Note: the PDK is modified. The flow below ran on ASAP7 with modified .lib files, in which the cells' delays, pin capacitances and power were randomly rescaled. The results are therefore not those of the original ASAP7. The other PDK files (.lef, .gds, wire RC) are unchanged.

**config.mk**
```make
export PLATFORM = asap7
export DESIGN_NAME = nbit_rr_stream_mux
export DESIGN_NICKNAME = d
export VERILOG_FILES = /design/src/rtl/nbit_rr_stream_mux_pkg.sv /design/src/rtl/nbit_rr_stream_mux_rr_arbiter.sv /design/src/rtl/nbit_rr_stream_mux.sv
export SDC_FILE = /design/constraint.sdc
export NUM_CORES = 1
export LEC_CHECK = 0
export CAP_MARGIN = 30
export CELL_PAD_IN_SITES_DETAIL_PLACEMENT = 1
export CELL_PAD_IN_SITES_GLOBAL_PLACEMENT = 1
export CORE_MARGIN = 1
export CORE_UTILIZATION = 47
export CORNER = WC
export CTS_CLUSTER_SIZE = 14
export DETAILED_ROUTE_END_ITERATION = 10
export DONT_BUFFER_PORTS = 1
export PLACE_DENSITY_LB_ADDON = 0.08
export SLEW_MARGIN = 20
export SYNTH_ARGS = -nofsm -noshare
export SYNTH_HDL_FRONTEND = slang
export SYNTH_HIERARCHICAL = 1
export SYNTH_MINIMUM_KEEP_SIZE = 0
export SYNTH_SLANG_ARGS = --single-unit
export WC_NLDM_LIB_FILES = /design/modified/asap7sc7p5t_AO_RVT_SS_nldm_211120.lib /design/modified/asap7sc7p5t_INVBUF_RVT_SS_nldm_220122.lib /design/modified/asap7sc7p5t_OA_RVT_SS_nldm_211120.lib /design/modified/asap7sc7p5t_SIMPLE_RVT_SS_nldm_211120.lib /design/modified/asap7sc7p5t_SEQ_RVT_SS_nldm_220123.lib
```
**constraint.sdc**
```tcl
# times in ps, capacitances in fF
create_clock -name clk -period 370 [get_ports clk]
set_input_delay 37 -clock clk [delete_from_list [all_inputs] [get_ports clk]]
set_output_delay 37 -clock clk [all_outputs]
set_load 2 [all_outputs]
```
**src/rtl/nbit_rr_stream_mux_pkg.sv**
```systemverilog
// Shared definitions for the registered round-robin stream multiplexer.
package nbit_rr_stream_mux_pkg;

    localparam logic MODE_FIXED = 1'b0;
    localparam logic MODE_RR    = 1'b1;

    typedef enum logic {
        ST_EMPTY = 1'b0,
        ST_FULL  = 1'b1
    } out_state_e;

    // Channel index reached by stepping 'off' positions from 'base', wrapping at 'ch'.
    function automatic int rr_index(input int base, input int off, input int ch);
        return (base + off) % ch;
    endfunction

endpackage

```
**src/rtl/nbit_rr_stream_mux_rr_arbiter.sv**
```systemverilog
// Wrap-around priority arbiter: the first requester at or after ptr wins.
module rr_arbiter
    import nbit_rr_stream_mux_pkg::*;
#(
    parameter int CH = 4,
    parameter int SW = $clog2(CH)
) (
    input  logic [CH-1:0] req,
    input  logic [SW-1:0] ptr,
    input  logic          en,
    output logic [CH-1:0] gnt
);

    logic [SW-1:0] idx;
    logic          found;

    always_comb begin
        gnt   = '0;
        idx   = '0;
        found = 1'b0;
        if (en) begin
            for (int i = 0; i < CH; i++) begin
                idx = SW'(rr_index(int'(ptr), i, CH));
                if (!found && req[idx]) begin
                    gnt[idx] = 1'b1;
                    found    = 1'b1;
                end
            end
        end
    end

endmodule

```
**src/rtl/nbit_rr_stream_mux.sv**
```systemverilog
// CH-input valid/ready multiplexer with fixed or round-robin selection and a
// one-entry output register that can refill in the same cycle it drains.
module nbit_rr_stream_mux
    import nbit_rr_stream_mux_pkg::*;
#(
    parameter int n  = 4,
    parameter int CH = 4,
    parameter int SW = $clog2(CH)
) (
    input  logic            clk,
    input  logic            rst_n,
    input  logic [CH*n-1:0] IN,
    input  logic [CH-1:0]   IN_VALID,
    output logic [CH-1:0]   IN_READY,
    input  logic            MODE,
    input  logic [SW-1:0]   S,
    output logic [n-1:0]    Y,
    output logic            Y_VALID,
    input  logic            Y_READY,
    output logic [SW-1:0]   Y_CH
);

    out_state_e    state_q, state_d;
    logic [n-1:0]  y_q, y_d;
    logic [SW-1:0] y_ch_q, y_ch_d;
    logic [SW-1:0] ptr_q, ptr_d;

    logic          load_en;
    logic [CH-1:0] rr_gnt;
    logic [CH-1:0] fix_gnt;
    logic [CH-1:0] gnt;
    logic          xfer;
    logic [SW-1:0] gnt_idx;
    logic [n-1:0]  sel_data;

    assign load_en = (state_q == ST_EMPTY) || Y_READY;

    rr_arbiter #(
        .CH (CH),
        .SW (SW)
    ) u_rr_arbiter (
        .req (IN_VALID),
        .ptr (ptr_q),
        .en  (load_en),
        .gnt (rr_gnt)
    );

    // S values beyond the last channel (non-power-of-two CH) never grant.
    always_comb begin
        fix_gnt = '0;
        if (load_en && (int'(S) < CH)) begin
            if (IN_VALID[S]) begin
                fix_gnt[S] = 1'b1;
            end
        end
    end

    assign gnt      = (MODE == MODE_RR) ? rr_gnt : fix_gnt;
    assign IN_READY = rst_n ? gnt : '0;
    assign xfer     = |gnt;

    always_comb begin
        gnt_idx  = '0;
        sel_data = '0;
        for (int k = 0; k < CH; k++) begin
            if (gnt[k]) begin
                gnt_idx  = SW'(k);
                sel_data = IN[k*n +: n];
            end
        end
    end

    // State register
    always_ff @(posedge clk or negedge rst_n) begin
        if (!rst_n) begin
            state_q <= ST_EMPTY;
            y_q     <= '0;
            y_ch_q  <= '0;
            ptr_q   <= '0;
        end else begin
            state_q <= state_d;
            y_q     <= y_d;
            y_ch_q  <= y_ch_d;
            ptr_q   <= ptr_d;
        end
    end

    // Next-state logic
    always_comb begin
        state_d = state_q;
        y_d     = y_q;
        y_ch_d  = y_ch_q;
        ptr_d   = ptr_q;
        if (xfer) begin
            state_d = ST_FULL;
            y_d     = sel_data;
            y_ch_d  = gnt_idx;
            if (MODE == MODE_RR) begin
                ptr_d = SW'(rr_index(int'(gnt_idx), 1, CH));
            end
        end else if ((state_q == ST_FULL) && Y_READY) begin
            state_d = ST_EMPTY;
        end
    end

    // Output logic
    always_comb begin
        Y_VALID = (state_q == ST_FULL);
        Y       = y_q;
        Y_CH    = y_ch_q;
    end

endmodule

```
**asap7_excerpts/config.mk**
```make
# From asap7/config.mk (excerpt)
# The design's config.mk overrides what is set with ?=.
export DONT_USE_CELLS          = *x1p*_ASAP7* *xp*_ASAP7*
export DONT_USE_CELLS          += SDF* ICG*
export IO_PLACER_H             ?= M4
export IO_PLACER_V             ?= M5
export PLACE_DENSITY ?= 0.60
export MIN_ROUTING_LAYER       ?= M2
export MIN_CLK_ROUTING_LAYER   ?= M4
export MAX_ROUTING_LAYER       ?= M7
```
**asap7_excerpts/tech.lef**
```lef
# From asap7/lef/asap7_tech_1x_201209.lef (excerpt)
LAYER M2
  TYPE ROUTING ;
  DIRECTION HORIZONTAL ;
  WIDTH 0.018 ;
  PITCH 0.045 0.036 ;
END M2
LAYER M3
  TYPE ROUTING ;
  DIRECTION VERTICAL ;
  PITCH 0.036 ;
  WIDTH 0.018 ;
END M3
LAYER M4
  TYPE ROUTING ;
  DIRECTION HORIZONTAL ;
  PITCH 0.048 ;
  WIDTH 0.024 ;
END M4
LAYER M5
  TYPE ROUTING ;
  DIRECTION VERTICAL ;
  PITCH 0.048 ;
  WIDTH 0.024 ;
END M5
LAYER M6
  TYPE ROUTING ;
  DIRECTION HORIZONTAL ;
  PITCH 0.064 ;
  WIDTH 0.032 ;
END M6
LAYER M7
  TYPE ROUTING ;
  DIRECTION VERTICAL ;
  PITCH 0.064 ;
  WIDTH 0.032 ;
  TYPE ROUTING ;
  DIRECTION VERTICAL ;
END M7
# From asap7/lef/asap7sc7p5t_28_R_1x_220121a.lef (excerpt)
SITE asap7sc7p5t
  CLASS CORE ;
  SIZE 0.054 BY 0.270 ;
END asap7sc7p5t
```
**asap7_excerpts/setRC.tcl**
```tcl
# From asap7/setRC.tcl (excerpt)
# Resistance in kohm and capacitance in fF, per um of wire. Final timing uses extracted values instead.
set_layer_rc -layer M2 -resistance 4.62311E-02 -capacitance 1.84542E-01
set_layer_rc -layer M3 -resistance 3.63251E-02 -capacitance 1.53955E-01
set_layer_rc -layer M4 -resistance 2.03083E-02 -capacitance 1.89434E-01
set_layer_rc -layer M5 -resistance 1.93005E-02 -capacitance 1.71593E-01
set_layer_rc -layer M6 -resistance 1.18619E-02 -capacitance 1.76146E-01
set_layer_rc -layer M7 -resistance 1.25311E-02 -capacitance 1.47030E-01
set_wire_rc -signal -resistance 3.23151E-02 -capacitance 1.73323E-01
set_wire_rc -clock -resistance 5.13971E-02 -capacitance 1.44549E-01
```
**asap7_excerpts/modified/cells.lib**
```liberty
/* modified .lib (not the original values) */
/* An excerpt, not the whole library; the values are the modified ones that the flow read. It holds,
   for a selection of cell families, the type with the most instances after synthesis of the first
   run. Some cells of the worst setup path after synthesis of the first run are included. Some of
   that path's arcs have their delay table, with only the index points near the path's slews and
   loads. Where several tables fit an arc's edges, the slowest sets its delay; tables that set no
   delay on this path are left out. The other tables are samples, cut to their first index points.
   Units and nominal conditions, the same in each file, are given once. Everything else is left out.
   */
/* /design/modified/asap7sc7p5t_AO_RVT_SS_nldm_211120.lib (modified) */
library (asap7sc7p5t_AO_RVT_SS_nldm_211120) {
  delay_model : table_lookup;
  capacitive_load_unit (1,ff);
  leakage_power_unit : "1pW";
  time_unit : "1ps";
  voltage_unit : "1V";
  nom_voltage : 0.63;
  lu_table_template (delay_template_7x7_x1) {
    variable_1 : input_net_transition;
    variable_2 : total_output_net_capacitance;
  }
  cell (AO32x1_ASAP7_75t_R) {
    area : 0.11664;
    leakage_power () {
      value : 1714.85;
    }
    pin (Y) {
      direction : output;
      function : "(A1 * A2 * A3) + (B1 * B2)";
      max_capacitance : 46.08;
      timing () {
        related_pin : "B1";
        timing_sense : positive_unate;
        timing_type : combinational;
        when : "(A1 * A2 * !A3 * B2)";
        cell_rise (delay_template_7x7_x1) {
          index_1 ("10, 20, 40");
          index_2 ("0.72, 1.44");
          values ( \
            "30.675, 36.225", \
            "33.5658, 39.0084", \
            "39.2619, 44.6975" \
          );
        }
      }
    }
    pin (A1) {
      direction : input;
      capacitance : 0.42495;
      rise_capacitance : 0.422336;
      fall_capacitance : 0.42495;
    }
    pin (A2) {
      direction : input;
      capacitance : 0.348397;
      rise_capacitance : 0.348397;
      fall_capacitance : 0.345957;
    }
    pin (A3) {
      direction : input;
      capacitance : 0.39235;
      rise_capacitance : 0.39235;
      fall_capacitance : 0.388874;
    }
    pin (B1) {
      direction : input;
      capacitance : 0.378007;
      rise_capacitance : 0.378007;
      fall_capacitance : 0.377793;
    }
    pin (B2) {
      direction : input;
      capacitance : 0.339516;
      rise_capacitance : 0.339516;
      fall_capacitance : 0.335703;
    }
  }
}
/* /design/modified/asap7sc7p5t_INVBUF_RVT_SS_nldm_220122.lib (modified) */
library (asap7sc7p5t_INVBUF_RVT_SS_nldm_211120) {
  lu_table_template (delay_template_7x7_x1) {
    variable_1 : input_net_transition;
    variable_2 : total_output_net_capacitance;
  }
  power_lut_template (power_template_7x7_x1) {
    variable_1 : input_transition_time;
    variable_2 : total_output_net_capacitance;
  }
  cell (BUFx2_ASAP7_75t_R) {
    area : 0.0729;
    pin (Y) {
      direction : output;
      function : "A";
      max_capacitance : 92.16;
      timing () {
        related_pin : "A";
        timing_sense : positive_unate;
        timing_type : combinational;
        cell_rise (delay_template_7x7_x1) {
          index_1 ("10, 20, 40");
          index_2 ("2.88, 5.76");
          values ( \
            "17.7103, 23.0646", \
            "19.6954, 25.1103", \
            "23.5177, 28.9377" \
          );
        }
      }
    }
    pin (A) {
      direction : input;
      capacitance : 0.51663;
      rise_capacitance : 0.51663;
      fall_capacitance : 0.516502;
    }
  }
  cell (BUFx6f_ASAP7_75t_R) {
    area : 0.1458;
    leakage_power () {
      value : 3903.82;
    }
    pin (Y) {
      direction : output;
      function : "A";
      max_capacitance : 184.32;
    }
    pin (A) {
      direction : input;
      capacitance : 1.14162;
      rise_capacitance : 1.14162;
      fall_capacitance : 1.14038;
    }
  }
  cell (INVx1_ASAP7_75t_R) {
    area : 0.04374;
    leakage_power () {
      value : 756.659;
    }
    pin (Y) {
      direction : output;
      function : "!A";
      max_capacitance : 46.08;
      internal_power () {
        related_pin : "A";
        rise_power (power_template_7x7_x1) {
          index_1 ("5, 10");
          index_2 ("0.72, 1.44, 2.88");
          values ( \
            "0.0901257, 0.091517, 0.0925061", \
            "0.0875493, 0.0895325, 0.0906983" \
          );
        }
      }
    }
    pin (A) {
      direction : input;
      capacitance : 0.654006;
      rise_capacitance : 0.654006;
      fall_capacitance : 0.653267;
    }
  }
  cell (INVx6_ASAP7_75t_R) {
    area : 0.11664;
    pin (Y) {
      direction : output;
      function : "!A";
      max_capacitance : 368.64;
      timing () {
        related_pin : "A";
        timing_sense : negative_unate;
        timing_type : combinational;
        cell_fall (delay_template_7x7_x1) {
          index_1 ("20, 40, 80, 160");
          index_2 ("5.76, 11.52");
          values ( \
            "12.6305, 17.0032", \
            "17.134, 23.1068", \
            "23.051, 31.612", \
            "31.0951, 43.202" \
          );
        }
      }
    }
    pin (A) {
      direction : input;
      capacitance : 3.65206;
      rise_capacitance : 3.65206;
      fall_capacitance : 3.64779;
    }
  }
}
/* /design/modified/asap7sc7p5t_OA_RVT_SS_nldm_211120.lib (modified) */
library (asap7sc7p5t_OA_RVT_SS_nldm_211120) {
  lu_table_template (delay_template_7x7_x1) {
    variable_1 : input_net_transition;
    variable_2 : total_output_net_capacitance;
  }
  cell (OA211x2_ASAP7_75t_R) {
    area : 0.11664;
    leakage_power () {
      value : 2558.98;
    }
    pin (Y) {
      direction : output;
      function : "(A1 * B * C) + (A2 * B * C)";
      max_capacitance : 92.16;
    }
    pin (A1) {
      direction : input;
      capacitance : 0.475144;
      rise_capacitance : 0.472557;
      fall_capacitance : 0.475144;
    }
    pin (A2) {
      direction : input;
      capacitance : 0.505473;
      rise_capacitance : 0.505473;
      fall_capacitance : 0.505001;
    }
    pin (B) {
      direction : input;
      capacitance : 0.383189;
      rise_capacitance : 0.383189;
      fall_capacitance : 0.377932;
    }
    pin (C) {
      direction : input;
      capacitance : 0.393914;
      rise_capacitance : 0.393914;
      fall_capacitance : 0.386682;
    }
  }
  cell (OA22x2_ASAP7_75t_R) {
    area : 0.1458;
    pin (Y) {
      direction : output;
      function : "(A1 * B1) + (A1 * B2) + (A2 * B1) + (A2 * B2)";
      max_capacitance : 92.16;
      timing () {
        related_pin : "A2";
        timing_sense : positive_unate;
        timing_type : combinational;
        when : "(!A1 * B1 * !B2)";
        cell_rise (delay_template_7x7_x1) {
          index_1 ("20, 40, 80, 160");
          index_2 ("1.44, 2.88");
          values ( \
            "21.3526, 24.8347", \
            "25.3654, 28.8056", \
            "31.5481, 35.0861", \
            "40.1209, 43.8048" \
          );
        }
      }
    }
    pin (A1) {
      direction : input;
      capacitance : 0.530784;
      rise_capacitance : 0.526453;
      fall_capacitance : 0.530784;
    }
    pin (A2) {
      direction : input;
      capacitance : 0.570842;
      rise_capacitance : 0.570773;
      fall_capacitance : 0.570842;
    }
    pin (B1) {
      direction : input;
      capacitance : 0.483788;
      rise_capacitance : 0.483788;
      fall_capacitance : 0.483377;
    }
    pin (B2) {
      direction : input;
      capacitance : 0.539007;
      rise_capacitance : 0.539007;
      fall_capacitance : 0.533548;
    }
  }
}
/* /design/modified/asap7sc7p5t_SIMPLE_RVT_SS_nldm_211120.lib (modified) */
library (asap7sc7p5t_SIMPLE_RVT_SS_nldm_211120) {
  lu_table_template (delay_template_7x7_x1) {
    variable_1 : input_net_transition;
    variable_2 : total_output_net_capacitance;
  }
  power_lut_template (power_template_7x7_x1) {
    variable_1 : input_transition_time;
    variable_2 : total_output_net_capacitance;
  }
  cell (AND2x2_ASAP7_75t_R) {
    area : 0.08748;
    leakage_power () {
      value : 1739.01;
    }
    pin (Y) {
      direction : output;
      function : "(A * B)";
      max_capacitance : 92.16;
      internal_power () {
        related_pin : "B";
        rise_power (power_template_7x7_x1) {
          index_1 ("5, 10");
          index_2 ("1.44, 2.88");
          values ( \
            "0.0680355, 0.071", \
            "0.0672035, 0.0699715" \
          );
        }
      }
    }
    pin (A) {
      direction : input;
      capacitance : 0.55937;
      rise_capacitance : 0.55937;
      fall_capacitance : 0.546442;
    }
    pin (B) {
      direction : input;
      capacitance : 0.612985;
      rise_capacitance : 0.61236;
      fall_capacitance : 0.612985;
    }
  }
  cell (AND4x2_ASAP7_75t_R) {
    area : 0.11664;
    pin (Y) {
      direction : output;
      function : "(A * B * C * D)";
      max_capacitance : 92.16;
      timing () {
        related_pin : "D";
        timing_sense : positive_unate;
        timing_type : combinational;
        cell_rise (delay_template_7x7_x1) {
          index_1 ("10, 20, 40, 80");
          index_2 ("1.44, 2.88");
          values ( \
            "46.4471, 52.888", \
            "48.1256, 54.5584", \
            "51.0847, 57.5308", \
            "56.2218, 62.7647" \
          );
        }
      }
    }
    pin (A) {
      direction : input;
      capacitance : 0.689898;
      rise_capacitance : 0.689386;
      fall_capacitance : 0.689898;
    }
    pin (B) {
      direction : input;
      capacitance : 0.637681;
      rise_capacitance : 0.637681;
      fall_capacitance : 0.625761;
    }
    pin (C) {
      direction : input;
      capacitance : 0.633145;
      rise_capacitance : 0.633145;
      fall_capacitance : 0.620091;
    }
    pin (D) {
      direction : input;
      capacitance : 0.655236;
      rise_capacitance : 0.655236;
      fall_capacitance : 0.640699;
    }
  }
  cell (NAND2x1_ASAP7_75t_R) {
    area : 0.08748;
    leakage_power () {
      value : 1009.7;
    }
    pin (Y) {
      direction : output;
      function : "(!A) + (!B)";
      max_capacitance : 46.08;
      timing () {
        related_pin : "A";
        timing_sense : negative_unate;
        timing_type : combinational;
        cell_rise (delay_template_7x7_x1) {
          index_1 ("10, 20");
          index_2 ("0.72, 1.44");
          values ( \
            "16.4193, 21.1507", \
            "19.9158, 24.6184" \
          );
        }
      }
    }
    pin (A) {
      direction : input;
      capacitance : 1.00814;
      rise_capacitance : 1.00814;
      fall_capacitance : 0.972738;
    }
    pin (B) {
      direction : input;
      capacitance : 1.00764;
      rise_capacitance : 1.00754;
      fall_capacitance : 1.00764;
    }
  }
  cell (NOR3x1_ASAP7_75t_R) {
    area : 0.16038;
    leakage_power () {
      value : 1744.63;
    }
    pin (Y) {
      direction : output;
      function : "(!A * !B * !C)";
      max_capacitance : 46.08;
      timing () {
        related_pin : "C";
        timing_sense : negative_unate;
        timing_type : combinational;
        cell_fall (delay_template_7x7_x1) {
          index_1 ("20, 40, 80");
          index_2 ("2.88, 5.76");
          values ( \
            "21.0328, 30.3603", \
            "26.0168, 35.1005", \
            "35.4565, 45.3933" \
          );
        }
      }
    }
    pin (A) {
      direction : input;
      capacitance : 1.60764;
      rise_capacitance : 1.60764;
      fall_capacitance : 1.60154;
    }
    pin (B) {
      direction : input;
      capacitance : 1.55838;
      rise_capacitance : 1.51165;
      fall_capacitance : 1.55838;
    }
    pin (C) {
      direction : input;
      capacitance : 1.49972;
      rise_capacitance : 1.44385;
      fall_capacitance : 1.49972;
    }
  }
  cell (OR2x2_ASAP7_75t_R) {
    area : 0.08748;
    leakage_power () {
      value : 1218.66;
    }
    pin (Y) {
      direction : output;
      function : "(A) + (B)";
      max_capacitance : 92.16;
      timing () {
        related_pin : "A";
        timing_sense : positive_unate;
        timing_type : combinational;
        cell_rise (delay_template_7x7_x1) {
          index_1 ("5, 10, 20");
          index_2 ("1.44, 2.88");
          values ( \
            "13.5174, 16.267", \
            "14.4932, 17.2401", \
            "16.3421, 19.082" \
          );
        }
      }
    }
    pin (A) {
      direction : input;
      capacitance : 0.444652;
      rise_capacitance : 0.436764;
      fall_capacitance : 0.444652;
    }
    pin (B) {
      direction : input;
      capacitance : 0.457612;
      rise_capacitance : 0.457612;
      fall_capacitance : 0.456666;
    }
  }
  cell (TIEHIx1_ASAP7_75t_R) {
    area : 0.04374;
    leakage_power () {
      value : 1.2188;
    }
    pin (H) {
      direction : output;
      function : "1";
    }
  }
}
/* /design/modified/asap7sc7p5t_SEQ_RVT_SS_nldm_220123.lib (modified) */
library (asap7sc7p5t_SEQ_RVT_SS_nldm_220123) {
  lu_table_template (delay_template_7x7) {
    variable_1 : input_net_transition;
    variable_2 : total_output_net_capacitance;
  }
  power_lut_template (passive_power_template_7x1) {
    variable_1 : input_transition_time;
  }
  cell (DFFASRHQNx1_ASAP7_75t_R) {
    area : 0.37908;
    leakage_power () {
      value : 4204.61;
    }
    pin (QN) {
      direction : output;
      function : "IQN";
      max_capacitance : 46.08;
      timing () {
        related_pin : "CLK";
        timing_sense : non_unate;
        timing_type : rising_edge;
        cell_fall (delay_template_7x7) {
          index_1 ("5, 10");
          index_2 ("0.72, 1.44");
          values ( \
            "45.7968, 51.1281", \
            "46.8411, 52.1844" \
          );
        }
      }
    }
    pin (CLK) {
      direction : input;
      capacitance : 0.455681;
      rise_capacitance : 0.455681;
      fall_capacitance : 0.455066;
      internal_power () {
        when : "(!D * !RESETN * !SETN * !QN)";
        rise_power (passive_power_template_7x1) {
          index_1 ("5, 10");
          values ( \
            "0.163446, 0.162236" \
          );
        }
      }
    }
    pin (D) {
      direction : input;
      capacitance : 0.554202;
      rise_capacitance : 0.554202;
      fall_capacitance : 0.547778;
    }
    pin (RESETN) {
      direction : input;
      capacitance : 0.739226;
      rise_capacitance : 0.739226;
      fall_capacitance : 0.736119;
    }
    pin (SETN) {
      direction : input;
      capacitance : 1.07773;
      rise_capacitance : 1.07773;
      fall_capacitance : 1.0772;
    }
    ff (IQN,IQNN) {
      clear : "!SETN";
      clocked_on : "CLK";
      next_state : "!D";
      preset : "!RESETN";
    }
  }
}
```
(results with the modified .lib)
Word-level counts from Yosys, hierarchy flattened
Index checks and enable logic that the tools add are counted.

word-level totals
  input bits = 26
  word-level logic and storage cells = 85
  flip-flop bits (word level) = 9

cells by class
  $add $sub $neg = 4
  bitwise logic cells = 4
  reductions and logical operators = 16
  $lt $le $gt $ge = 10
  multiplexer cells = 47

operator list
  kind                                                                number
  2-to-1 mux 4 bit                                                    16
  2-to-1 mux 1 bit                                                    19
  < comparator 2 x 3 -> 1 bit (second input constant)                 5
  bitwise OR 4 bit                                                    3
  binary-select mux 1 bit (select 2 bit)                              5
  demux 1 bit (select 2 bit)                                          5
  greater-or-equal comparator 2 x 1 -> 1 bit (second input constant)  5
  logical AND 1 bit                                                   9
  adder 2 x 1 -> 2 bit (second input constant)                        2
  adder 2 bit (second input constant)                                 2
  2-to-1 mux 2 bit                                                    2
  OR reduction 4 bit                                                  1
  zero test 1 bit                                                     3
  AND reduction 2 bit                                                 1
  nonzero test 2 bit                                                  1
  logical OR 1 bit                                                    1
  inverter 1 bit                                                      1

Logic depth before layout (Yosys ltp)
Gate-level depths: netlist of the first run.

  depth in word-level cells = 21
  gate-level depth with buffers = 10

Hierarchy
The synthesis of the first run kept the hierarchy.

by module, submodules not included
  module              area each (um2)  cells an instance  instances
  nbit_rr_stream_mux  11.227           82                 1
  rr_arbiter          2.493            25                 1

Least setup slack after synthesis of the first run
No wires, ideal clock.

  path kind = flip-flop to flip-flop
  start = register ptr_q[0]
  end = register y_q[0] (netlist: Y[0])
  clock period less this slack = 334.3 ps
  buffers on the path = 1
  data arrival time = 315.8 ps
  cell stages (with the launch flop) = 10
  path slack = 35.7 ps
  cells stage by stage = DFFASRHQNx1 -> INVx1 -> INVx6 -> NAND2x1 -> AND4x2 -> AO32x1 -> BUFx2 -> NOR3x1 -> NAND2x1 -> OA22x2

between the ends
  elaborated cells on any way between the ends = 60
  classes of those cells = 3 x add/sub; 8 x order compare; 35 x mux; 3 x bitwise; 11 x reduce/logical

RTL lines
  item                                                                                  line                                 RTL
  from (decl)                                                                           nbit_rr_stream_mux.sv:26             logic [SW-1:0] ptr_q, ptr_d;
  from (signal assigned)                                                                nbit_rr_stream_mux.sv:84             ptr_q <= ptr_d;
  parallel branches: the longest is 14 deep, another holds < comparator 2 x 3 -> 1 bit  --
  2-to-1 mux 4 bit (*)                                                                  nbit_rr_stream_mux_rr_arbiter.sv:24  if (!found && req[idx]) begin
  2-to-1 mux 4 bit (*)                                                                  nbit_rr_stream_mux_rr_arbiter.sv:21  if (en) begin
  net rr_gnt[1]                                                                         nbit_rr_stream_mux.sv:29             logic [CH-1:0] rr_gnt;
  2-to-1 mux 4 bit (*)                                                                  nbit_rr_stream_mux.sv:58             assign gnt = (MODE == MODE_RR) ? rr_gnt : fix_gnt;
  2-to-1 mux 4 bit (3 in a row)                                                         nbit_rr_stream_mux.sv:66             if (gnt[k]) begin
  to (signal assigned)                                                                  nbit_rr_stream_mux.sv:82             y_q <= y_d;
  to (decl)                                                                             nbit_rr_stream_mux.sv:24             logic [n-1:0] y_q, y_d;

Mark *: on every way through the listed nets, which the timed path passes. The select of a mux whose other input is x is not followed.
A chain may end at the register's enable or synchronous reset.

Worst setup path after layout of the first run
  start = register state_q (netlist: Y_VALID)
  end = output IN_READY[2]

between the ends
  cells in the longest elaborated chain, start to end = 5
  elaborated cells on any way between the ends = 6
  classes of those cells = 4 x mux; 1 x bitwise; 1 x reduce/logical

RTL lines
  item                    line                                 RTL
  from (decl)             nbit_rr_stream_mux.sv:23             out_state_e state_q, state_d;
  from (signal assigned)  nbit_rr_stream_mux.sv:81             state_q <= state_d;
  inverter 1 bit          nbit_rr_stream_mux.sv:36             assign load_en = (state_q == ST_EMPTY) || Y_READY;
  logical OR 1 bit        nbit_rr_stream_mux.sv:36
  net load_en             nbit_rr_stream_mux.sv:28             logic load_en;
  2-to-1 mux 4 bit        nbit_rr_stream_mux_rr_arbiter.sv:21
  net rr_gnt[2]           nbit_rr_stream_mux.sv:29
  2-to-1 mux 4 bit        nbit_rr_stream_mux.sv:58
  2-to-1 mux 4 bit        nbit_rr_stream_mux.sv:59             assign IN_READY = rst_n ? gnt : '0;
  to (decl)               nbit_rr_stream_mux.sv:14             output logic [CH-1:0] IN_READY,

The timed path passes the listed nets, and every way through them passes these cells.

The excerpt's cells in the synthesized netlist of the first run
cells by type
  library cell      number  area of all instances (um2)
  INVx1             16      0.700
  AND2x2            12      1.050
  DFFASRHQNx1       9       3.412
  AO32x1            6       0.700
  OA211x2           6       0.700
  OA22x2            5       0.729
  NAND2x1           5       0.437
  BUFx6f            4       0.583
  AND4x2            3       0.350
  NOR3x1            2       0.321
  OR2x2             2       0.175
  BUFx2             2       0.146
  INVx6             1       0.117
  TIEHIx1           1       0.044
  other types (14)  33      4.257
  total             107     13.720

Cell delays on the worst setup path before layout of the first run
No wires, ideal clock.

launch
  path kind = flip-flop to flip-flop
  launch clock arrival = 0.0 ps

arcs
  library cell  pins     edge in and out  input transition (ps)  fanout  load capacitance (fF)  cell delay (ps)  arrival at the output (ps)
  DFFASRHQNx1   CLK->QN  rise->fall       0.0                    1       0.65                   44.3             44.3
  INVx1         A->Y     fall->rise       19.5                   4       5.19                   38.6             82.9
  INVx6         A->Y     rise->fall       67.9                   4       3.12                   17.7             100.6
  NAND2x1       A->Y     fall->rise       18.6                   1       0.66                   19.0             119.6
  AND4x2        D->Y     rise->rise       20.8                   2       1.39                   48.0             167.6
  AO32x1        B1->Y    rise->rise       22.6                   1       0.52                   32.8             200.3
  BUFx2         A->Y     rise->rise       16.8                   7       5.01                   23.1             223.4
  NOR3x1        C->Y     rise->fall       23.0                   6       5.11                   29.0             252.4
  NAND2x1       B->Y     fall->rise       42.8                   5       2.74                   38.4             290.8
  OA22x2        A2->Y    rise->rise       51.4                   1       0.55                   25.0             315.8

at the end point
  data arrival time = 315.8 ps
  required time = 351.5 ps
  path slack = 35.7 ps

(results with the modified .lib)
==> results of run 1 <==
==> registers in the layout, summed over array words and instances, names as in the netlist <==
signal	count
Y	4
Y_CH	2
ptr_q	2
Y_VALID	1
==> per-stage QoR <==
step / worst slack [ps] / power [mW] / utilization / area, µm²
finish: 15.4 / 0.136 / 0.549 / 15.0
global route: 6.72 / 0.142 / 0.549 / 15.0
CTS: 3.47 / 0.136 / 0.548 / 15.0
detailed placement: 36.5 / 0.121 / 0.535 / 14.7
global placement: 39.5 / 0.121 / 0.535 / 14.7
floorplan: 35.7 / 0.116 / - / 14.1
==> logic make-up after synthesis <==
logic type	count (synthesis)	share of synthesized area
and+or+nand+nor	31	0.238
other	1	0.00319
buffers and inverters	24	0.120
AOI/OAI and AO/OA	42	0.390
DFF	9	0.249
==> metal layers <==
metal | wire, µm | share of wire
M4 | 41 | 0.13
M5 | 32 | 0.10
M2 | 114 | 0.37
M3 | 117 | 0.38
M7 | 0 | 0
M6 | 0 | 0
==> final cells by class <==
cell class | instances | share of cell area
Timing Repair Buffer | 4 | 0.0194
Inverter | 18 | 0.0610
Multi-Input combinational cell | 73 | 0.574
Clock buffer | 4 | 0.0194
Tap cell | 38 | 0.0736
Tie cell | 9 | 0.0262
Sequential cell | 9 | 0.227
==> placed cells by master, fill, tap and decap left out <==
cell type / instances
INVx1: 16
AND2x2: 12
DFFASRHQNx1: 9
TIEHIx1: 9
BUFx2: 8
AO32x1: 6
OA211x2: 6
OAI21x1: 6
NAND2x1: 5
OA31x2: 5
OA21x2: 5
OA22x2: 5
AO21x1: 4
AND4x2: 3
AO21x2: 2
NOR2x1: 2
OR2x2: 2
AOI21x1: 2
NOR3x1: 2
NOR2x2: 1
INVx5: 1
AND5x1: 1
AND5x2: 1
OR2x4: 1
INVx6: 1
OAI22x1: 1
AND3x1: 1
==> repair_timing <==
action,in CTS,in global routing
gates resized for setup,0,1
hold buffers,1,0
setup endpoints to repair,0,1
hold endpoints to repair,9,0
==> power by group through the flow <==
stage / Combinational (mW) / Sequential, mW / Clock (mW)
floorplan: 0.0785 / 0.0373 / 0
global placement: 0.0829 / 0.0378 / 0
detailed placement: 0.0830 / 0.0379 / 0
CTS: 0.0840 / 0.0378 / 0.0145
global route: 0.0882 / 0.0382 / 0.0152
finish: 0.0838 / 0.0377 / 0.0141
==> worst max-delay path by stage <==
stage / startpoint / end / slack [ps] / cells past startpoint
final: Y_VALID / IN_READY[2] / 15 / 7
after global routing: Y_VALID / IN_READY[2] / 7 / 7
after detailed placement: ptr_q[0] / Y[0] / 37 / 9
after floorplan: ptr_q[0] / Y[0] / 36 / 9
after CTS: Y_VALID / IN_READY[2] / 3 / 7
after global placement: ptr_q[0] / Y[0] / 40 / 9
==> critical path: stages, from the launching register on <==
cell and delay [ps]:
DFFASRHQNx1 64, NOR2x2 21, INVx5 16, AND2x2 28, AND2x2 24, AO32x1 43, AO21x2 49, AND2x2 36
==> flow_metrics.tcl, run 1 <==
set metrics [dict create \
    finalHoldViolCount 0 \
    insertion_delay_ps 32 \
    power_density_mw_per_mm2 9010 \
    grtUsagem3 0.115 \
    pwr-share-seq 0.278 \
    clockBufferDepth 2 \
    finalSetupViolations 0 \
    grt.overflow.total 0 \
    timing_worst_setup_path_type "reg2out" \
    area_growth_pct 9.67 \
    grt_pass1_wl_um 454 \
    rrSetupSlack_ps 28 \
    finClkSkew_ps 3.30 \
    synth_top_area_cell "DFFASRHQNx1" \
    stdcell_count 155 \
    min_path_type "in2async" \
    slew_headroom 0.756 \
    detail-route-antenna-nets 0 \
    num_rows 19 \
    core-area_um2 27.4 \
    endpoint_kind "primary output" \
    vias 1048 \
    vias_per_cell 6.76 \
    rsz0062_at_grt "no" \
    avgSynthCellArea_um2 0.128 \
    timing.rr.start "ptr_q[0]" \
    cts.sinks 9 \
    path_clk_slew_ps 20 \
    fp.dieW_um 7.40 \
    r2r_cells 9 \
    design.die.area_um2 54.8 \
    syn-instance-count 107 \
    n_antenna_cell 0 \
    first_pass_iters 2 \
    switching_share 0.495 \
    multi_input_area_um2 8.63 \
    regArea_um2 3.41 \
    comb_power_share 0.618 \
    drc 0 \
    worstMarginPinSlew_ps 77.9 \
    drive_above_1_share 0.453 \
    yosysWarnings 33 \
    clockPowerShare 0.104 \
    holdWs_ps 7.27 \
    use_m4 0.0407 \
    timing.fmax_mhz 2820 \
    worstReg2RegEnd "Y[0]" \
    ys.flop_type "DFFASRHQNx1" \
    worstPathRequired_ps 333 \
    cts_tree "built" \
    grt_pass1_vias 993 \
    ys_top_cells_by_area "DFFASRHQNx1 (25%), OA31x2 (8.0%), AND2x2 (7.7%)" \
    status "complete, no violations" \
    irDropWorstVdd_mv 4.20 \
    cp_data_arrival_time_ps 318 \
    grt_busiest_layer "M2" \
    fillers 219 \
    internal_power_mw 0.0683 \
    finalCriticalPeriod_ps 355 \
    cts_setup_buffers 0 \
    routedWlPerCell_um 1.97 \
    yosysMostFrequentCell "INVx1" \
    die_h_um 7.40 \
    numCtsBuffers 3 \
    io_pins 37 \
    initial_core_util 0.500 \
    use_m2 0.151 \
    post-route-period-util 0.958 \
    slew_violations 0 \
    layout.nets 144 \
    fin_setup_tns_ps 0 \
    yosys.area.top_type_share 0.249 \
    place_hpwl_um 237 \
    ys_seq_area_frac 0.249 \
    numPortBuffers 0 \
    synth_area_um2 13.7 \
    cts_root_buffer "BUFx2" \
    grt_usage 0.0703 \
    grt_max_degree 15 \
    htreeDepth 1 \
    synth.distinct_cells 28 \
    drtIter0Drc 17 \
    routed_wl_um 306 \
    synth-seq-cells 9 \
    path_max_fanout 9 \
    start_kind "register" \
    globalplace.congestion 0.515 \
    p_leak_nw 143 \
    p_sw_mw 0.0671 \
    dp.cells 150 \
    synthArstFlopShare 1.00 \
    cap_violations 0 \
    yosys-top-cells-count "INVx1 (16), AND2x2 (12), DFFASRHQNx1 (9)" \
]
Power figures use the tool's default switching activity.
==> inputs of run 2 (changes only) <==
--- a/config.mk
+++ b/config.mk
@@ -9,8 +9,9 @@
 export CELL_PAD_IN_SITES_DETAIL_PLACEMENT = 1
 export CELL_PAD_IN_SITES_GLOBAL_PLACEMENT = 1
 export CORE_MARGIN = 1
-export CORE_UTILIZATION = 47
+export CORE_UTILIZATION = 49
 export CORNER = WC
+export CTS_BUF_LIST = BUFx2_ASAP7_75t_R BUFx4_ASAP7_75t_R BUFx8_ASAP7_75t_R
 export CTS_CLUSTER_SIZE = 14
 export DETAILED_ROUTE_END_ITERATION = 10
 export DONT_BUFFER_PORTS = 1
(results with the modified .lib)
==> flow_metrics.tcl, run 2 (same netlist as run 1, synthesis figures left out) <==
set metrics [dict create \
    worstReg2RegEnd "Y[1]" \
    n_antenna_cell 0 \
    drtIter0Drc 55 \
    fin_setup_tns_ps 0 \
    timing.fmax_mhz 2840 \
    htreeDepth 1 \
    final_cell_mix "INVx1 (16), AND2x2 (12), DFFASRHQNx1 (9), TIEHIx1 (9), BUFx2 (9)" \
    cts_tree "built" \
    globalplace.congestion 0.512 \
    grt_pass1_wl_um 467 \
    start_kind "register" \
    die_h_um 7.29 \
    drc 0 \
    cap_violations 0 \
    cts_root_buffer "BUFx2" \
    grt_busiest_layer "M2" \
    grtUsagem3 0.131 \
    grt_max_degree 15 \
    crit_buf_inv 2 \
    grt_usage 0.0712 \
    timing_worst_setup_path_type "reg2reg" \
    grt.overflow.total 0 \
    power_density_mw_per_mm2 8990 \
    critPathTopFamily "simple AND/OR/NAND/NOR gates" \
    numPortBuffers 0 \
    routedWlPerCell_um 1.97 \
    cts.sinks 9 \
    endpoint_kind "register" \
    crit_end "Y[1]" \
    slew_violations 0 \
    cp_data_arrival_time_ps 365 \
    path_max_fanout 7 \
    worstMarginPinSlew_ps 86.0 \
    routed_wl_um 308 \
    num_rows 19 \
    insertion_delay_ps 31 \
    timing.rr.start "ptr_q[0]" \
    p_leak_nw 144 \
    dpl_worst_slack_ps 24.6 \
    cp.depth 8 \
    drive_above_1_share 0.458 \
    use_m4 0.0439 \
    numCtsBuffers 3 \
    detail-route-antenna-nets 0 \
    slew_headroom 0.731 \
    rsz0062_at_grt "no" \
    vias 1077 \
    slowest_delay_ps 68 \
    finalSetupViolations 0 \
    worst_slack_ps 18.2 \
    largest_reg_flops 4 \
    r2r_cells 8 \
    crit_top_cell "NAND2x1" \
    timing.critical_path.slowest_stage_cell "AO32x1" \
    fp.dieW_um 7.29 \
    area_growth_pct 10.2 \
    finalHoldViolCount 0 \
    finClkSkew_ps 2.44 \
    initial_core_util 0.511 \
    min_path_type "in2async" \
    vias_per_cell 6.90 \
    post-route-period-util 0.951 \
    finalCriticalPeriod_ps 352 \
    rrSetupSlack_ps 18 \
    path_clk_slew_ps 18 \
    io_pins 37 \
    clockBufferDepth 2 \
    worstPathCellList "INVx1, INVx6, NAND2x1, AND4x2, AO32x1, NOR3x1, NAND2x1, OA22x2" \
    worstPathRequired_ps 383 \
    first_pass_iters 2 \
    irDropWorstVdd_mv 3.54 \
    core-area_um2 26.9 \
    final_common_cell "INVx1" \
    design.die.area_um2 53.2 \
    cp-startpoint "ptr_q[0]" \
    use_m2 0.156 \
    grt_pass1_vias 982 \
    place_hpwl_um 242 \
    status "complete, no violations" \
    layout.nets 145 \
]
## run 2: through the flow
stage	utilization	instances	hold slack, ps	total power [mW]	instance area (µm²)
finish	0.563	156	8.82	0.136	15.1
global route	0.563	156	8.91	0.142	15.1
global placement	0.549	151	21.4	0.122	14.7
detailed placement	0.549	151	21.3	0.122	14.7
floorplan	-	115	20.9	0.116	14.1
CTS	0.562	156	9.33	0.137	15.1
## run 2: what timing repair did
| item | CTS | global route |
|---|---|---|
| hold endpoints to repair | 9 | 0 |
| endpoints found under the setup margin | 0 | 1 |
| hold buffers | 1 | 0 |
| gates resized for setup | 0 | 1 |
| setup buffers | 0 | 0 |
## run 2: how the worst min path moves through the flow
stage                     start       end  slack [ps]  depth (start not counted)
final                     rst_n  ptr_q[0]           9                          1
after global routing      rst_n  ptr_q[0]           9                          1
after CTS                 rst_n  ptr_q[0]           9                          1
after detailed placement  rst_n  ptr_q[0]          21                          0
after global placement    rst_n  ptr_q[0]          21                          0
after floorplan           rst_n      Y[0]          21                          0
## run 2: cell type report
| class | instances | area, µm² |
|---|---|---|
| tie | 9 | 0.394 |
| multi-input combinational | 73 | 8.63 |
| sequential | 9 | 3.41 |
| clock buffer | 4 | 0.292 |
| fill | 207 | 11.8 |
| timing repair buffer | 5 | 0.365 |
| tap | 38 | 1.11 |
| inverter | 18 | 0.919 |
## run 2: report_power, final
part	internal (mW)	switching, mW
combinational	0.0321	0.0525
clock	0.00499	0.00868
sequential	0.0318	0.00581
total	0.0689	0.0670
## run 2: metal layers
layer	vias to the layer above	wire [µm]
M1	394	-
M2	573	104
M3	90	139
M4	20	46
M5	0	18
M6	0	0
M7	-	0
## run 2: worst register-to-register path: cells and delay by family, from the launching register on
kind	cells	stage delay (ps)
and+or+nand+nor	4	139
buffers and inverters	2	51
DFF	1	49
AOI/OAI and AO/OA	2	95
==> inputs of run 3 (changes only) <==
--- a/config.mk
+++ b/config.mk
@@ -16,7 +16,8 @@
 export DETAILED_ROUTE_END_ITERATION = 10
 export DONT_BUFFER_PORTS = 1
 export PLACE_DENSITY_LB_ADDON = 0.08
-export SLEW_MARGIN = 20
+export SETUP_SLACK_MARGIN = 40.0
+export SLEW_MARGIN = 5
 export SYNTH_ARGS = -nofsm -noshare
 export SYNTH_HDL_FRONTEND = slang
 export SYNTH_HIERARCHICAL = 1
(results with the modified .lib)
==> flow_metrics.tcl, run 3 (same netlist as run 1, synthesis figures left out) <==
set metrics [dict create \
    status "complete, no violations" \
    crit_end "IN_READY[2]" \
    finalCriticalPeriod_ps 331 \
    io_pins 37 \
    cp_data_arrival_time_ps 294 \
    design.die.area_um2 53.2 \
    core-area_um2 26.9 \
    cap_violations 0 \
    fillers 210 \
    place_hpwl_um 241 \
    min_path_type "in2async" \
    crit_top_cell "AND2x2" \
    timing.rr.start "Y_VALID" \
    grt.overflow.total 0 \
    finalHoldViolCount 0 \
    p_leak_nw 156 \
    worstPathCellList "NOR2x2, INVx5, AND2x2, AND2x2, AO32x1, AO21x2, AND2x2" \
    fp.dieW_um 7.29 \
    routed_wl_um 319 \
    cts.sinks 9 \
    htreeDepth 1 \
    dp.cells 150 \
    first_pass_iters 3 \
    numCtsBuffers 3 \
    final_cell_mix "BUFx2 (18), INVx1 (15), AND2x2 (11)" \
    worstPathRequired_ps 333 \
    numPortBuffers 0 \
    timing.critical_path.slowest_stage_cell "DFFASRHQNx1" \
    insertion_delay_ps 32 \
    slowest_delay_ps 64 \
    worstMarginPinSlew_ps 65.8 \
    grt_pass1_vias 1065 \
    rsz0062_at_grt "yes" \
    fin_area_um2 15.9 \
    globalplace.congestion 0.505 \
    drtIter0Drc 28 \
    initial_core_util 0.511 \
    path_max_fanout 7 \
    drc 0 \
    post-route-period-util 0.895 \
    area_growth_pct 16.2 \
    finalPower_mw 0.142 \
    irDropWorstVdd_mv 4.28 \
    num_rows 19 \
    timing.fmax_mhz 3020 \
    die_h_um 7.29 \
    cts_tree "built" \
    grt_usage 0.0745 \
    worstReg2RegEnd "Y[2]" \
    layout.nets 154 \
    rrSetupSlack_ps 45 \
    fin_setup_tns_ps 0 \
    finalSetupViolations 0 \
    start_kind "register" \
    cts_root_buffer "BUFx2" \
    slew_headroom 0.794 \
    r2r_cells 9 \
    drive_above_1_share 0.528 \
    vias 1091 \
    final_common_cell "BUFx2" \
    path_clk_slew_ps 18 \
    grt_max_degree 15 \
    power_density_mw_per_mm2 8910 \
    dpl_cell_area_um2 14.7 \
    grt_pass1_wl_um 482 \
    endpoint_kind "primary output" \
    finClkSkew_ps 2.48 \
    detail-route-antenna-nets 0 \
    cp-startpoint "Y_VALID" \
    routedWlPerCell_um 1.93 \
    stdcell_count 165 \
    slew_violations 0 \
    vias_per_cell 6.61 \
    timing_worst_setup_path_type "reg2out" \
    clockBufferDepth 2 \
    n_antenna_cell 0 \
    largest_reg_flops 4 \
]
[run 3: area by class of cell]
cell class	instances	area, µm²	share of cell area
Tie cell	9	0.394	0.0247
Inverter	18	0.933	0.0586
Timing Repair Buffer	14	1.02	0.0640
Tap cell	38	1.11	0.0695
Multi-Input combinational cell	73	8.78	0.551
Clock buffer	4	0.292	0.0183
Sequential cell	9	3.41	0.214
[run 3: worst min-delay path by stage]
stage,from,end,cells after the start
after global routing,rst_n,Y_CH[0],1
after CTS,rst_n,Y[0],1
after detailed placement,rst_n,Y[1],0
after global placement,rst_n,Y[1],0
after floorplan,rst_n,Y[0],0
final,rst_n,Y_CH[0],1
[run 3: stage by stage]
step	setup WS [ps]	hold WS (ps)	utilization
2_1_floorplan	41.6	20.9	-
3_3_place_gp	39.6	21.3	0.549
4_1_cts	36.1	8.72	0.569
5_1_grt	30.9	7.52	0.593
3_5_place_dp	34.2	21.3	0.549
6_report	38.7	7.77	0.593
[run 3: metal layers]
metal  vias up  share of wire  track usage  wire length, µm
M2         571           0.35        0.159              111
M5           0           0.11       0.0473               34
M6           0              0            0                0
M3          83           0.40        0.126              128
M7           -              0            0                0
M4          25           0.14       0.0406               45
M1         412              -            -                -
[run 3: where the power goes]
group	switching [mW]	internal [mW]	leakage, nW	total, mW
sequential	0.00632	0.0318	23.4	0.0381
combinational	0.0551	0.0350	130	0.0902
clock	0.00870	0.00499	2.60	0.0137
[run 3: timing repair]
item / in CTS / in global routing
gates resized for setup: 4 / 0
hold endpoints to repair: 9 / 0
setup buffers: 1 / 9
pin swaps: 1 / 3
hold buffers: 1 / 0
setup endpoints to repair: 8 / 9
[run 3: worst max-delay path, delay by kind of cell, from the launching register on]
family                 cells  cell delay (ps)
buffers and inverters      1               15
AO/OA/AOI/OAI              2               81
AND/OR/NAND/NOR            4              103
flip-flops                 1               64
